### config.mk
export PLATFORM = ihp-sg13g2
export DESIGN_NAME = seven_seg_scan_ctrl
export DESIGN_NICKNAME = d
export VERILOG_FILES = /design/src/rtl/seven_seg_pkg.sv /design/src/rtl/bcd_seg_dec.sv /design/src/rtl/seven_seg_scan_ctrl.sv
export SDC_FILE = /design/constraint.sdc
export NUM_CORES = 1
export LEC_CHECK = 0
export BUFFER_PORTS_ARGS = -buffer_cell sg13g2_buf_4
export CAP_MARGIN = 10
export CELL_PAD_IN_SITES_DETAIL_PLACEMENT = 0
export CELL_PAD_IN_SITES_GLOBAL_PLACEMENT = 2
export CORE_MARGIN = 24
export CORE_UTILIZATION = 38
export DETAILED_ROUTE_END_ITERATION = 12
export HOLD_SLACK_MARGIN = 0.08
export PLACE_DENSITY_LB_ADDON = 0.1
export SLEW_MARGIN = 5
export SYNTH_ARGS = -nofsm -noshare
export SYNTH_HDL_FRONTEND = slang
export SYNTH_HIERARCHICAL = 1
export SYNTH_SLANG_ARGS = --single-unit
### constraint.sdc
create_clock -name clk -period 1.3 [get_ports clk]
set_input_delay 0.26 -clock clk [delete_from_list [all_inputs] [get_ports clk]]
set_output_delay 0.26 -clock clk [all_outputs]
set_load 0.05 [all_outputs]
### src/rtl/seven_seg_pkg.sv
`default_nettype none
// ============================================================================
//  Module      : seven_seg_pkg
//  Description : Shared constants for the seven-segment scan controller:
//                active-low segment patterns and the scan state encoding.
//  Revision    : 1.0  initial release
// ============================================================================
package seven_seg_pkg;

    // Segment order is {g,f,e,d,c,b,a}; a 0 lights the segment.
    localparam logic [6:0] SEG_BLANK = 7'h7F;
    localparam logic [6:0] SEG_D0    = 7'h40;
    localparam logic [6:0] SEG_D1    = 7'h79;
    localparam logic [6:0] SEG_D2    = 7'h24;
    localparam logic [6:0] SEG_D3    = 7'h30;
    localparam logic [6:0] SEG_D4    = 7'h19;
    localparam logic [6:0] SEG_D5    = 7'h12;
    localparam logic [6:0] SEG_D6    = 7'h02;
    localparam logic [6:0] SEG_D7    = 7'h78;
    localparam logic [6:0] SEG_D8    = 7'h00;
    localparam logic [6:0] SEG_D9    = 7'h10;

    // Each digit slot starts blanked, then shows the digit.
    typedef enum logic [0:0] {
        S_BLANK = 1'b0,
        S_SHOW  = 1'b1
    } state_t;

endpackage : seven_seg_pkg
`default_nettype wire

### src/rtl/bcd_seg_dec.sv
`default_nettype none
// ============================================================================
//  Module      : bcd_seg_dec
//  Description : Combinational BCD nibble to active-low 7-segment decoder.
//                Non-decimal codes (10..15) produce a blank digit.
//  Revision    : 1.0  initial release
// ============================================================================
module bcd_seg_dec
    import seven_seg_pkg::*;
(
    input  logic [3:0] nibble,
    output logic [6:0] seg
);

    // Table lookup; anything outside 0..9 is shown as blank.
    always_comb begin
        seg = SEG_BLANK;
        case (nibble)
            4'd0:    seg = SEG_D0;
            4'd1:    seg = SEG_D1;
            4'd2:    seg = SEG_D2;
            4'd3:    seg = SEG_D3;
            4'd4:    seg = SEG_D4;
            4'd5:    seg = SEG_D5;
            4'd6:    seg = SEG_D6;
            4'd7:    seg = SEG_D7;
            4'd8:    seg = SEG_D8;
            4'd9:    seg = SEG_D9;
            default: seg = SEG_BLANK;
        endcase
    end

endmodule : bcd_seg_dec
`default_nettype wire

### src/rtl/seven_seg_scan_ctrl.sv
`default_nettype none
// ============================================================================
//  Module      : seven_seg_scan_ctrl
//  Description : Time-multiplexed scan controller for an N-digit common-anode
//                7-segment display. Shares one decoder across all digits,
//                inserts a blanking gap at the start of every digit slot and
//                swaps in newly loaded values only at frame boundaries.
//  Revision    : 1.0  initial release
// ============================================================================
module seven_seg_scan_ctrl
    import seven_seg_pkg::*;
#(
    parameter int N_DIGITS    = 4,
    parameter int REFRESH_DIV = 50000,
    parameter int BLANK_CYC   = 2
) (
    input  logic                    clk,
    input  logic                    rst_n,
    input  logic                    load_valid,
    output logic                    load_ready,
    input  logic [4*N_DIGITS-1:0]   load_data,
    input  logic [N_DIGITS-1:0]     load_dp,
    input  logic                    lz_blank_en,
    output logic [N_DIGITS-1:0]     an,
    output logic [6:0]              seg,
    output logic                    dp,
    output logic                    frame_done
);

    localparam int CNT_W = (REFRESH_DIV > 1) ? $clog2(REFRESH_DIV) : 1;
    localparam int IDX_W = (N_DIGITS > 1) ? $clog2(N_DIGITS) : 1;

    localparam logic [CNT_W-1:0] CNT_LAST       = CNT_W'(REFRESH_DIV - 1);
    localparam logic [CNT_W-1:0] CNT_BLANK_LAST = CNT_W'(BLANK_CYC - 1);
    localparam logic [IDX_W-1:0] IDX_LAST       = IDX_W'(N_DIGITS - 1);

    state_t                  r_state;
    state_t                  w_state_next;
    logic [CNT_W-1:0]        r_cnt;
    logic [IDX_W-1:0]        r_idx;

    logic [4*N_DIGITS-1:0]   r_act_data;
    logic [N_DIGITS-1:0]     r_act_dp;
    logic [4*N_DIGITS-1:0]   r_pend_data;
    logic [N_DIGITS-1:0]     r_pend_dp;
    logic                    r_pend_full;
    logic                    r_boundary_d;

    logic                    w_slot_end;
    logic                    w_boundary;
    logic                    w_xfer;
    logic [3:0]              w_nib;
    logic [6:0]              w_dec_seg;
    logic                    w_dp_sel;
    logic [N_DIGITS-1:0]     w_hi_zero;
    logic                    w_lz_blank;
    logic [N_DIGITS-1:0]     w_an_sel;

    assign w_slot_end = (r_state == S_SHOW) && (r_cnt == CNT_LAST);
    assign w_boundary = w_slot_end && (r_idx == IDX_LAST);
    assign w_xfer     = load_valid & ~r_pend_full;
    assign load_ready = ~r_pend_full;

    // Scan state register.
    always_ff @(posedge clk or negedge rst_n) begin
        if (!rst_n) r_state <= S_BLANK;
        else        r_state <= w_state_next;
    end

    // Blank gap ends after BLANK_CYC cycles; the show phase ends with the slot.
    always_comb begin
        w_state_next = r_state;
        case (r_state)
            S_BLANK: if (r_cnt == CNT_BLANK_LAST) w_state_next = S_SHOW;
            S_SHOW:  if (w_slot_end)              w_state_next = S_BLANK;
            default: w_state_next = S_BLANK;
        endcase
    end

    // Slot counter and digit index; the index advances at each slot end.
    always_ff @(posedge clk or negedge rst_n) begin
        if (!rst_n) begin
            r_cnt <= '0;
            r_idx <= '0;
        end else if (w_slot_end) begin
            r_cnt <= '0;
            r_idx <= (r_idx == IDX_LAST) ? '0 : r_idx + 1'b1;
        end else begin
            r_cnt <= r_cnt + 1'b1;
        end
    end

    // Pending buffer takes loads; active copy only changes at a frame boundary.
    always_ff @(posedge clk or negedge rst_n) begin
        if (!rst_n) begin
            r_act_data  <= '0;
            r_act_dp    <= '0;
            r_pend_data <= '0;
            r_pend_dp   <= '0;
            r_pend_full <= 1'b0;
        end else begin
            if (w_boundary && r_pend_full) begin
                r_act_data  <= r_pend_data;
                r_act_dp    <= r_pend_dp;
                r_pend_full <= 1'b0;
            end
            // A transfer needs pend_full=0, so it never collides with the swap.
            if (w_xfer) begin
                r_pend_data <= load_data;
                r_pend_dp   <= load_dp;
                r_pend_full <= 1'b1;
            end
        end
    end

    // w_hi_zero[k] is set when active nibbles N-1..k are all zero.
    always_comb begin
        logic v_run;
        v_run     = 1'b1;
        w_hi_zero = '0;
        for (int k = N_DIGITS - 1; k >= 0; k--) begin
            v_run        = v_run & (r_act_data[4*k +: 4] == 4'd0);
            w_hi_zero[k] = v_run;
        end
    end

    assign w_nib      = r_act_data[4*r_idx +: 4];
    assign w_dp_sel   = r_act_dp[r_idx];
    assign w_lz_blank = lz_blank_en && (r_idx != '0) && w_hi_zero[r_idx];

    // Active-low one-hot anode for the digit currently being scanned.
    always_comb begin
        w_an_sel        = '1;
        w_an_sel[r_idx] = 1'b0;
    end

    bcd_seg_dec u_dec (
        .nibble (w_nib),
        .seg    (w_dec_seg)
    );

    // Registered display outputs, one cycle behind the scan state.
    always_ff @(posedge clk or negedge rst_n) begin
        if (!rst_n) begin
            an  <= '1;
            seg <= SEG_BLANK;
            dp  <= 1'b1;
        end else if (r_state == S_BLANK) begin
            an  <= '1;
            seg <= SEG_BLANK;
            dp  <= 1'b1;
        end else begin
            an  <= w_an_sel;
            seg <= w_lz_blank ? SEG_BLANK : w_dec_seg;
            dp  <= ~w_dp_sel;
        end
    end

    // Two-stage delay lines frame_done up with the first blank output of digit 0.
    always_ff @(posedge clk or negedge rst_n) begin
        if (!rst_n) begin
            r_boundary_d <= 1'b0;
            frame_done   <= 1'b0;
        end else begin
            r_boundary_d <= w_boundary;
            frame_done   <= r_boundary_d;
        end
    end

endmodule : seven_seg_scan_ctrl
`default_nettype wire

==> results of run 1 <==
[cells by family after synthesis]
group	after synthesis
AO/OA/AOI/OAI	14
buffers and inverters	32
XOR/XNOR	17
AND/OR/NAND/NOR	68
flip-flops	74
multiplexers	45
[report_power, final]
part | switching, mW | internal, mW | total [mW]
registers | 0.0105 | 3.05 | 3.06
clock network | 0.589 | 0.940 | 1.53
logic | 0.0408 | 0.0700 | 0.111
total | 0.640 | 4.06 | 4.71
[worst max path at each step]
stage	end	slack (ps)	cells past startpoint	from
2_1_floorplan	seg[3]$_DFF_PN1_	40	7	r_idx[1]$_DFFE_PN0P_
3_3_place_gp	r_act_data[15]$_DFFE_PN0P_	60	5	r_cnt[12]$_DFF_PN0_
3_5_place_dp	r_act_data[15]$_DFFE_PN0P_	20	5	r_cnt[3]$_DFF_PN0_
4_1_cts	r_act_dp[1]$_DFFE_PN0P_	5	5	r_cnt[3]$_DFF_PN0_
5_1_grt	r_act_data[9]$_DFFE_PN0P_	2	5	r_cnt[12]$_DFF_PN0_
6_report	r_act_dp[1]$_DFFE_PN0P_	80	5	r_cnt[12]$_DFF_PN0_
[routing by layer]
layer	routed length [µm]	vias up	part of all wire [%]
Metal2	4605	885	52
Metal4	84	0	0.95
Metal3	4182	23	47
Metal1	-	1153	-
Metal5	0	-	0
[metrics by stage]
| stage | total power, mW | hold slack [ps] | instances |
|---|---|---|---|
| after floorplan | 3.107 | 183.6 | 250 |
| after global placement | 3.190 | 183.8 | 325 |
| after detailed placement | 3.191 | 184.2 | 325 |
| after CTS | 4.732 | 95.06 | 348 |
| after global routing | 4.860 | 80.19 | 358 |
| final | 4.706 | 109.4 | 358 |
[layout make-up]
type	count	share of cell area, %
sequential	74	50.25
multi-input combinational	144	27.05
timing repair buffer	95	15.16
clock buffer	17	5.430
inverter	22	1.659
clock inverter	6	0.4525
[cells in the mapped netlist (all sizes together) (4+ instances only)]
master	n	area, µm²
buf	10	183.3
nor2	12	87.09
dfrbpq	74	3625
nor3	13	125.2
nor4	8	97.98
xor2	4	58.06
xnor2	13	188.7
nand4	7	76.20
nand3	7	63.50
nand2	7	50.80
o21ai	7	63.50
mux2	40	727.6
and2	6	54.43
inv	22	119.8
mux4	5	190.5
[cell usage in the layout (no fill, tap or decap), types with 9 or more instances in the layout]
| master | instances |
|---|---|
| sg13g2_mux2_1 | 39 |
| sg13g2_xnor2_1 | 13 |
| sg13g2_buf_4 | 39 |
| sg13g2_nor3_1 | 12 |
| sg13g2_dlygate4sd3_1 | 9 |
| sg13g2_inv_1 | 28 |
| sg13g2_dfrbpq_1 | 73 |
| sg13g2_nor2_1 | 12 |
| sg13g2_buf_1 | 38 |
| sg13g2_buf_8 | 18 |
[registers in the layout, summed over array words and instances, names as in the netlist]
register / count
dp: 1
r_pend_data: 16
r_pend_dp: 4
r_act_dp: 4
seg: 7
r_cnt: 16
an: 4
r_state: 1
r_boundary_d: 1
frame_done: 1
r_idx: 2
r_pend_full: 1
r_act_data: 16
[worst reg2reg max path, delay by kind of cell (launching register included)]
kind                   cells  stage delay, ps
DFF                        1             200
buffers and inverters      1             150
muxes                      1             170
and+or+nand+nor            3             580
[repair_timing]
item,CTS,global route
hold endpoints to repair,0,9
endpoints found under the setup margin,0,24
resized for setup,0,4
setup buffers,0,1
hold buffers,0,9
==> flow_summary.json, run 1 <==
{
  "result_of_the_run": "finished with violations",
  "violated_checks": "max-fanout violations",
  "worstSkewPairLatency_ps": 340,
  "dp_slack_ps": 24.40,
  "clock.fmax_mhz": 820.8,
  "multiInputGateArea_mm2": 0.001952,
  "use_metal4_pct": 0,
  "final_core_util_pct": 48.00,
  "rsz0062_at_grt": "false",
  "num-fill-cells": 860,
  "synth_compound_gate_area_share_pct": 2.313,
  "place_hpwl_um": 6858,
  "hold_class": "input pin to register",
  "cpMaxStageDelayCell": "sg13g2_and4_2",
  "cts-buffers-inserted": 17,
  "critical_path.top_delay_family": "simple AND/OR/NAND/NOR gates",
  "timing.hold.worst_path_depth": 3,
  "grt_max_degree": 17,
  "synth_xor_area_share_pct": 4.198,
  "critical_path_peak_fanout": 8,
  "synth_cells": 250,
  "yosys.area_share.simple_pct": 11.05,
  "ys_types": 30,
  "cp_data_required_time_ps": 1520,
  "grt_pass1_vias": 2277,
  "drv.max_cap_violation_count": 0,
  "detail_route.first_pass.iterations": 4,
  "detail_route.drc_violations": 0,
  "clock_path_buffers": 2,
  "final_layout_size_suffix_gt1_share_pct": 19.83,
  "finalWorstSetupSlack_ps": 81.61,
  "io_buffer_count": 37,
  "diodes": 0,
  "globalRoutemetal3Util_pct": 7.531,
  "path_cells": "or4_1 -> nor4_2 -> and4_2 -> buf_4 -> mux2_1",
  "syn-num-nets": 274,
  "via_count": 2061,
  "holdPathEnd": "r_pend_full$_DFFE_PN0P_",
  "initial_utilization_pct": 39.09,
  "maxSlewViolCount": 0,
  "reg2reg_setup_slack_ps": 80,
  "final_design_area_no_fill_mm2": 0.007218,
  "finalWirelength_um": 8872,
  "synth.cell_area_mm2": 0.005879,
  "busiest_layer": "Metal2",
  "fin_tns_setup_ps": 0,
  "htree_num_levels": 4,
  "drv_fanout": 1,
  "count_of_clock_tree_sinks": 74,
  "finalCritPeriodShare_pct": 93.72,
  "clockRootBuffer": "sg13g2_buf_4",
  "ys.warnings.count": 4,
  "fp.dieW_um": 172.4,
  "post-route-min-period_ps": 1218,
  "timing.critical_path.to_type": "register",
  "r2r.worst_path.cells": 5,
  "placed_cell_area_mm2": 0.006626,
  "top_level_ports": 38,
  "crit_buf_inv": 1,
  "timing_hold_violations_final": 0,
  "clock_tree_from_tritoncts": "done",
  "timing_worst_slew_pin_value_ps": 303.3,
  "leakage_nw": 535.1,
  "timing.setup.critical_path_class": "register to register",
  "synthMuxAreaShare_pct": 15.62,
  "avgSynthCellArea_um2": 23.51,
  "power.density_mw_per_mm2": 651.9,
  "place_congestion": 0.4644,
  "yosys_register_bits": 74,
  "gr-total-overflow": 0,
  "worst_setup_hold_path_clk_slew_ps": 30,
  "synth_comb_area_leader": "multiplexers",
  "seq_area_frac_synth_pct": 61.67,
  "final_net_count": 378,
  "die_area_mm2": 0.02971,
  "layout-area-overhead-vs-synth_pct": 22.78,
  "initial_drt_markers": 96,
  "well_tap_count": 0,
  "grt_pass1_wl_um": 14420,
  "routed_via_density": 5.757,
  "final.setup_skew_ps": 7.451,
  "r2r-start": "r_cnt[12]$_DFF_PN0_",
  "seq_area_mm2": 0.003627,
  "setup_viol": 0,
  "fp.coreArea_mm2": 0.01504,
  "grtUsagemetal2_pct": 10.52,
  "vdd.ir_drop.worst_mv": 8.999,
  "placement_rows": 32,
  "drt.antenna.violating_nets": 0,
  "globalRouteTotalUtil_pct": 4.433,
  "relSlewSlack_pct": 87.90,
  "avgRoutedWirePerCell_um": 24.78,
  "worst_ep_arrival_time_ps": 1440,
  "min_delay_src": "load_valid",
  "setup.worst_path.start_class": "register",
  "ys_dominant_reg_cell": "sg13g2_dfrbpq_1",
  "grt_antenna_before_repair": 0,
  "critPathMaxStageDelay_ps": 250,
  "die_height_um": 172.4,
  "timing.rr.end": "r_act_dp[1]$_DFFE_PN0P_"
}
Power figures use the tool's default switching activity.
==> run 2, diff against run 1 <==
--- a/config.mk
+++ b/config.mk
@@ -10,7 +10,9 @@
 export CELL_PAD_IN_SITES_DETAIL_PLACEMENT = 0
 export CELL_PAD_IN_SITES_GLOBAL_PLACEMENT = 2
 export CORE_MARGIN = 24
-export CORE_UTILIZATION = 38
+export CORE_UTILIZATION = 29
+export CTS_BUF_LIST = sg13g2_buf_16
+export CTS_CLUSTER_SIZE = 6
 export DETAILED_ROUTE_END_ITERATION = 12
 export HOLD_SLACK_MARGIN = 0.08
 export PLACE_DENSITY_LB_ADDON = 0.1
==> flow_summary.json, run 2 (same netlist as run 1, synthesis figures left out) <==
{
  "gr-total-overflow": 0,
  "worstSkewPairLatency_ps": 220,
  "well_tap_count": 0,
  "timing.critical_path.to_type": "register",
  "worst_setup_hold_path_clk_slew_ps": 20,
  "maxSlewViolCount": 0,
  "setup_viol": 0,
  "mostFrequentLayoutCell": "sg13g2_dfrbpq_1",
  "power.density_mw_per_mm2": 772.3,
  "vdd.ir_drop.worst_mv": 22.69,
  "post-route-min-period_ps": 1201,
  "fp.dieW_um": 190.4,
  "initial_drt_markers": 73,
  "detail_route.drc_violations": 0,
  "num-fill-cells": 1218,
  "sw_frac_of_total_pct": 13.95,
  "finalCritPeriodShare_pct": 92.40,
  "rsz0062_at_grt": "true",
  "cp_data_required_time_ps": 1390,
  "timing.hold.worst_path_depth": 0,
  "finalWorstSetupSlack_ps": 98.85,
  "timing.setup.critical_path_class": "register to register",
  "cts-buffers-inserted": 17,
  "fp.coreArea_mm2": 0.01987,
  "report.power.total_mw": 5.826,
  "placed_cell_area_mm2": 0.006653,
  "critical_path_peak_fanout": 7,
  "grt_pass1_wl_um": 15350,
  "count_of_clock_tree_sinks": 74,
  "layout-area-overhead-vs-synth_pct": 28.33,
  "grt_pass1_vias": 2291,
  "final.setup_skew_ps": 10.59,
  "clock_path_buffers": 2,
  "reg2reg_setup_slack_ps": 100,
  "leakage_nw": 827.3,
  "detail_route.first_pass.iterations": 4,
  "via_count": 2037,
  "worst_ep_arrival_time_ps": 1290,
  "final_design_area_no_fill_mm2": 0.007544,
  "final_net_count": 374,
  "drt.antenna.violating_nets": 0,
  "stdcell_count": 354,
  "layout_common_cells": "71 x sg13g2_dfrbpq_1, 43 x sg13g2_buf_1, 39 x sg13g2_mux2_1, 39 x sg13g2_buf_4, 28 x sg13g2_inv_1",
  "timing_hold_violations_final": 0,
  "final_layout_size_suffix_gt1_share_pct": 20.34,
  "clock_tree_from_tritoncts": "done",
  "power_frac_seq_pct": 52.7,
  "hold_class": "register to register",
  "placed_cells": 323,
  "fin_tns_setup_ps": 0,
  "clockRootBuffer": "sg13g2_buf_16",
  "initial_utilization_pct": 29.58,
  "place_congestion": 0.4871,
  "clock.fmax_mhz": 832.5,
  "clkPwrFrac_pct": 45.6,
  "setup.worst_path.start_class": "register",
  "globalRouteTotalUtil_pct": 3.897,
  "p_int_mw": 5.013,
  "drv_fanout": 1,
  "grt_max_degree": 17,
  "diodes": 0,
  "pwr-share-comb_pct": 1.6,
  "timing_worst_slew_pin_value_ps": 236.2,
  "r2r.worst_path.cells": 6,
  "dp_slack_ps": 19.93,
  "htree_num_levels": 4,
  "finalWirelength_um": 9836,
  "avgRoutedWirePerCell_um": 27.79,
  "drv.max_cap_violation_count": 0,
  "registers_with_the_most_flip_flops": "r_act_data x16, r_cnt x16, r_pend_data x16",
  "post_cts_hold_buffer_count": 0,
  "top_level_ports": 38,
  "placement_rows": 37,
  "relSlewSlack_pct": 90.58,
  "die_area_mm2": 0.03624,
  "result_of_the_run": "finished with violations",
  "grt_antenna_before_repair": 0,
  "netSwitchingPower_mw": 0.8129,
  "die_height_um": 190.4,
  "place_hpwl_um": 7478,
  "routed_via_density": 5.754,
  "io_buffer_count": 37,
  "violated_checks": "max-fanout violations"
}
run 2: power groups by stage:
stage,sequential (mW),clock [mW],combinational [mW]
after global routing,3.07,2.81,0.104
after global placement,3.10,0,0.0963
after detailed placement,3.10,0,0.0968
after floorplan,3.09,0,0.0158
final,3.07,2.66,0.0945
after CTS,3.07,2.72,0.0971
run 2: cell type report:
class                           count  area (µm²)  area share, %
Multi-Input combinational cell    144        1950          25.85
Inverter                           22       119.8          1.587
Sequential cell                    74        3631          48.12
Clock buffer                       17       771.1          10.22
Clock inverter                      6       32.66         0.4329
Timing Repair Buffer               91        1040          13.78
run 2: critical path, stage by stage, from the launching register on:
cell and delay, ps:
sg13g2_dfrbpq_2 190, sg13g2_or4_1 230, sg13g2_nor4_2 140, sg13g2_and4_1 190
sg13g2_buf_8 100, sg13g2_buf_1 80, sg13g2_mux2_1 150
run 2: path summary, 6_finish.rpt:
check / from / end
worst min-delay path: r_boundary_d$_DFF_PN0_ / frame_done$_DFF_PN0_
worst min register to register: r_boundary_d$_DFF_PN0_ / frame_done$_DFF_PN0_
worst max register to register: r_cnt[13]$_DFF_PN0_ / r_act_data[2]$_DFFE_PN0P_
min in group asynchronous: rst_n / r_pend_data[3]$_DFFE_PN0P_
worst max-delay path: r_cnt[13]$_DFF_PN0_ / r_act_data[2]$_DFFE_PN0P_
max in group asynchronous: rst_n / r_pend_full$_DFFE_PN0P_
run 2: layer usage:
metal / vias to the layer above / global-route usage (%) / routed length, µm
Metal5: - / 0 / 3
Metal3: 14 / 6.871 / 4757
Metal4: 2 / 0 / 26
Metal1: 1141 / - / -
Metal2: 880 / 8.913 / 5048
run 2: repair_timing:
action	in CTS	in global routing
gates resized for setup	0	4
setup buffers	0	8
setup endpoints to repair	0	17
run 2: stage by stage:
stage               util (%)  hold WS, ps
detailed placement     33.48        184.2
CTS                    37.53        190.3
finish                 37.97        190.3
global placement       33.48        186.6
floorplan                  -        183.6
global route           37.97        180.1
==> run 3, diff against run 2 <==
--- a/config.mk
+++ b/config.mk
@@ -9,6 +9,7 @@
 export CAP_MARGIN = 10
 export CELL_PAD_IN_SITES_DETAIL_PLACEMENT = 0
 export CELL_PAD_IN_SITES_GLOBAL_PLACEMENT = 2
+export CORE_ASPECT_RATIO = 0.7
 export CORE_MARGIN = 24
 export CORE_UTILIZATION = 29
 export CTS_BUF_LIST = sg13g2_buf_16
==> flow_summary.json, run 3 (same netlist as run 1, synthesis figures left out) <==
{
  "avgRoutedWirePerCell_um": 28.51,
  "top_level_ports": 38,
  "placed_cells": 329,
  "initial_drt_markers": 73,
  "drt-metal2-wl_um": 4825,
  "grtUsagemetal2_pct": 8.850,
  "final_layout_size_suffix_gt1_share_pct": 20.06,
  "io_buffer_count": 37,
  "r2r.worst_path.cells": 5,
  "routed_via_density": 5.879,
  "fin_tns_setup_ps": 0,
  "fp.coreArea_mm2": 0.01927,
  "worstSkewPairLatency_ps": 220,
  "stdcell_count": 354,
  "rsz0062_at_grt": "true",
  "grt_pass1_vias": 2479,
  "critical_path_peak_fanout": 7,
  "timing_hold_violations_final": 0,
  "htree_num_levels": 4,
  "timing.hold.worst_path_depth": 0,
  "finalCritPeriodShare_pct": 91.70,
  "die_height_um": 167.1,
  "grt_pass1_wl_um": 16300,
  "routed-wl-metal4_um": 17,
  "placed_cell_area_mm2": 0.006661,
  "worst_ep_arrival_time_ps": 1290,
  "detail_route.first_pass.iterations": 4,
  "grt_antenna_before_repair": 0,
  "drt.antenna.violating_nets": 0,
  "drv.max_cap_violation_count": 0,
  "detail_route.drc_violations": 0,
  "metal3WireLength_um": 5250,
  "reg2reg_setup_slack_ps": 110,
  "vdd.ir_drop.worst_mv": 28.97,
  "busiest_layer": "Metal2",
  "worst-path-stages": 5,
  "maxSlewViolCount": 0,
  "layout-area-overhead-vs-synth_pct": 27.44,
  "place_hpwl_um": 7881,
  "clock.fmax_mhz": 838.9,
  "clockRootBuffer": "sg13g2_buf_16",
  "timing.critical_path.to_type": "register",
  "leakage_nw": 788.9,
  "layout_common_cells": "73 x sg13g2_dfrbpq_1, 43 x sg13g2_buf_1, 39 x sg13g2_mux2_1, 39 x sg13g2_buf_4, 28 x sg13g2_inv_1",
  "worst_setup_hold_path_clk_slew_ps": 20,
  "placement_rows": 30,
  "gr-total-overflow": 0,
  "critical_path.top_delay_family": "simple AND/OR/NAND/NOR gates",
  "finalWirelength_um": 10090,
  "pwr-share-comb_pct": 1.6,
  "p_int_mw": 5.013,
  "count_of_clock_tree_sinks": 74,
  "diodes": 0,
  "mostFrequentLayoutCell": "sg13g2_dfrbpq_1",
  "initial_utilization_pct": 30.51,
  "clock_path_buffers": 2,
  "grt_max_degree": 17,
  "final_net_count": 374,
  "post-route-min-period_ps": 1192,
  "relSlewSlack_pct": 89.36,
  "clkPwrFrac_pct": 45.7,
  "post_cts_hold_buffer_count": 0,
  "violated_checks": "max-fanout violations",
  "critPathMaxStageDelay_ps": 220,
  "cp_data_required_time_ps": 1400,
  "place_congestion": 0.4838,
  "setup_viol": 0,
  "clock_tree_from_tritoncts": "done",
  "fp.dieW_um": 218.2,
  "crit_buf_inv": 1,
  "power.density_mw_per_mm2": 778.1,
  "final.setup_skew_ps": 8.091,
  "netSwitchingPower_mw": 0.8158,
  "well_tap_count": 0,
  "registers_with_the_most_flip_flops": "r_act_data x16, r_cnt x16, r_pend_data x16",
  "path_cells": "or4_1 -> nor4_2 -> and4_2 -> buf_4 -> mux2_2",
  "finalWorstSetupSlack_ps": 107.9,
  "drv_fanout": 1,
  "die_area_mm2": 0.03646,
  "globalRoutemetal3Util_pct": 7.519,
  "timing.setup.critical_path_class": "register to register",
  "via_count": 2081,
  "dp_slack_ps": -38.42,
  "use_metal4_pct": 0,
  "sw_frac_of_total_pct": 13.99,
  "final_design_area_no_fill_mm2": 0.007492,
  "cpMaxStageDelayCell": "sg13g2_and4_2",
  "globalRouteTotalUtil_pct": 4.067,
  "result_of_the_run": "finished with violations",
  "final_core_util_pct": 38.88,
  "hold_class": "register to register",
  "timing_worst_slew_pin_value_ps": 266.7,
  "cts-buffers-inserted": 17,
  "power_frac_seq_pct": 52.7,
  "setup.worst_path.start_class": "register"
}
run 3: worst paths after layout:
| check | start | endpoint |
|---|---|---|
| max in group asynchronous | rst_n | r_cnt[1]$_DFF_PN0_ |
| min in group asynchronous | rst_n | r_pend_data[12]$_DFFE_PN0P_ |
| hold reg to reg | r_boundary_d$_DFF_PN0_ | frame_done$_DFF_PN0_ |
| hold / removal | r_boundary_d$_DFF_PN0_ | frame_done$_DFF_PN0_ |
| setup / recovery | r_cnt[11]$_DFF_PN0_ | r_act_dp[3]$_DFFE_PN0P_ |
| setup reg to reg | r_cnt[11]$_DFF_PN0_ | r_act_dp[3]$_DFFE_PN0P_ |
run 3: repair_timing:
action / 4_1_cts / 5_1_grt
setup buffers: 0 / 2
resized for setup: 1 / 3
setup endpoints to repair: 2 / 21
pin swaps: 0 / 1
run 3: power groups by stage:
stage	Sequential (mW)	Combinational [mW]	Clock, mW
5_1_grt	3.07	0.106	2.81
3_3_place_gp	3.10	0.0971	0
3_5_place_dp	3.10	0.0980	0
6_report	3.07	0.0954	2.66
2_1_floorplan	3.09	0.0158	0
4_1_cts	3.07	0.0985	2.71
run 3: area by class of cell:
class                           instances  area, µm²
Fill cell                            1191      11780
Sequential cell                        74       3627
Multi-Input combinational cell        144       1952
Timing Repair Buffer                   91      988.8
Clock buffer                           17      771.1
Inverter                               22      119.8
Clock inverter                          6      32.66
run 3: per-layer routing:
metal / part of all wire (%) / up-vias
Metal3: 52 / 7
Metal5: 0 / -
Metal2: 48 / 929
Metal1: - / 1145
Metal4: 0.17 / 0
run 3: metrics by stage:
step	hold WS [ps]	power, mW
6_report	191.5	5.830
5_1_grt	199.0	5.988
4_1_cts	192.0	5.882
3_5_place_dp	185.6	3.194
3_3_place_gp	186.4	3.193
2_1_floorplan	183.6	3.107
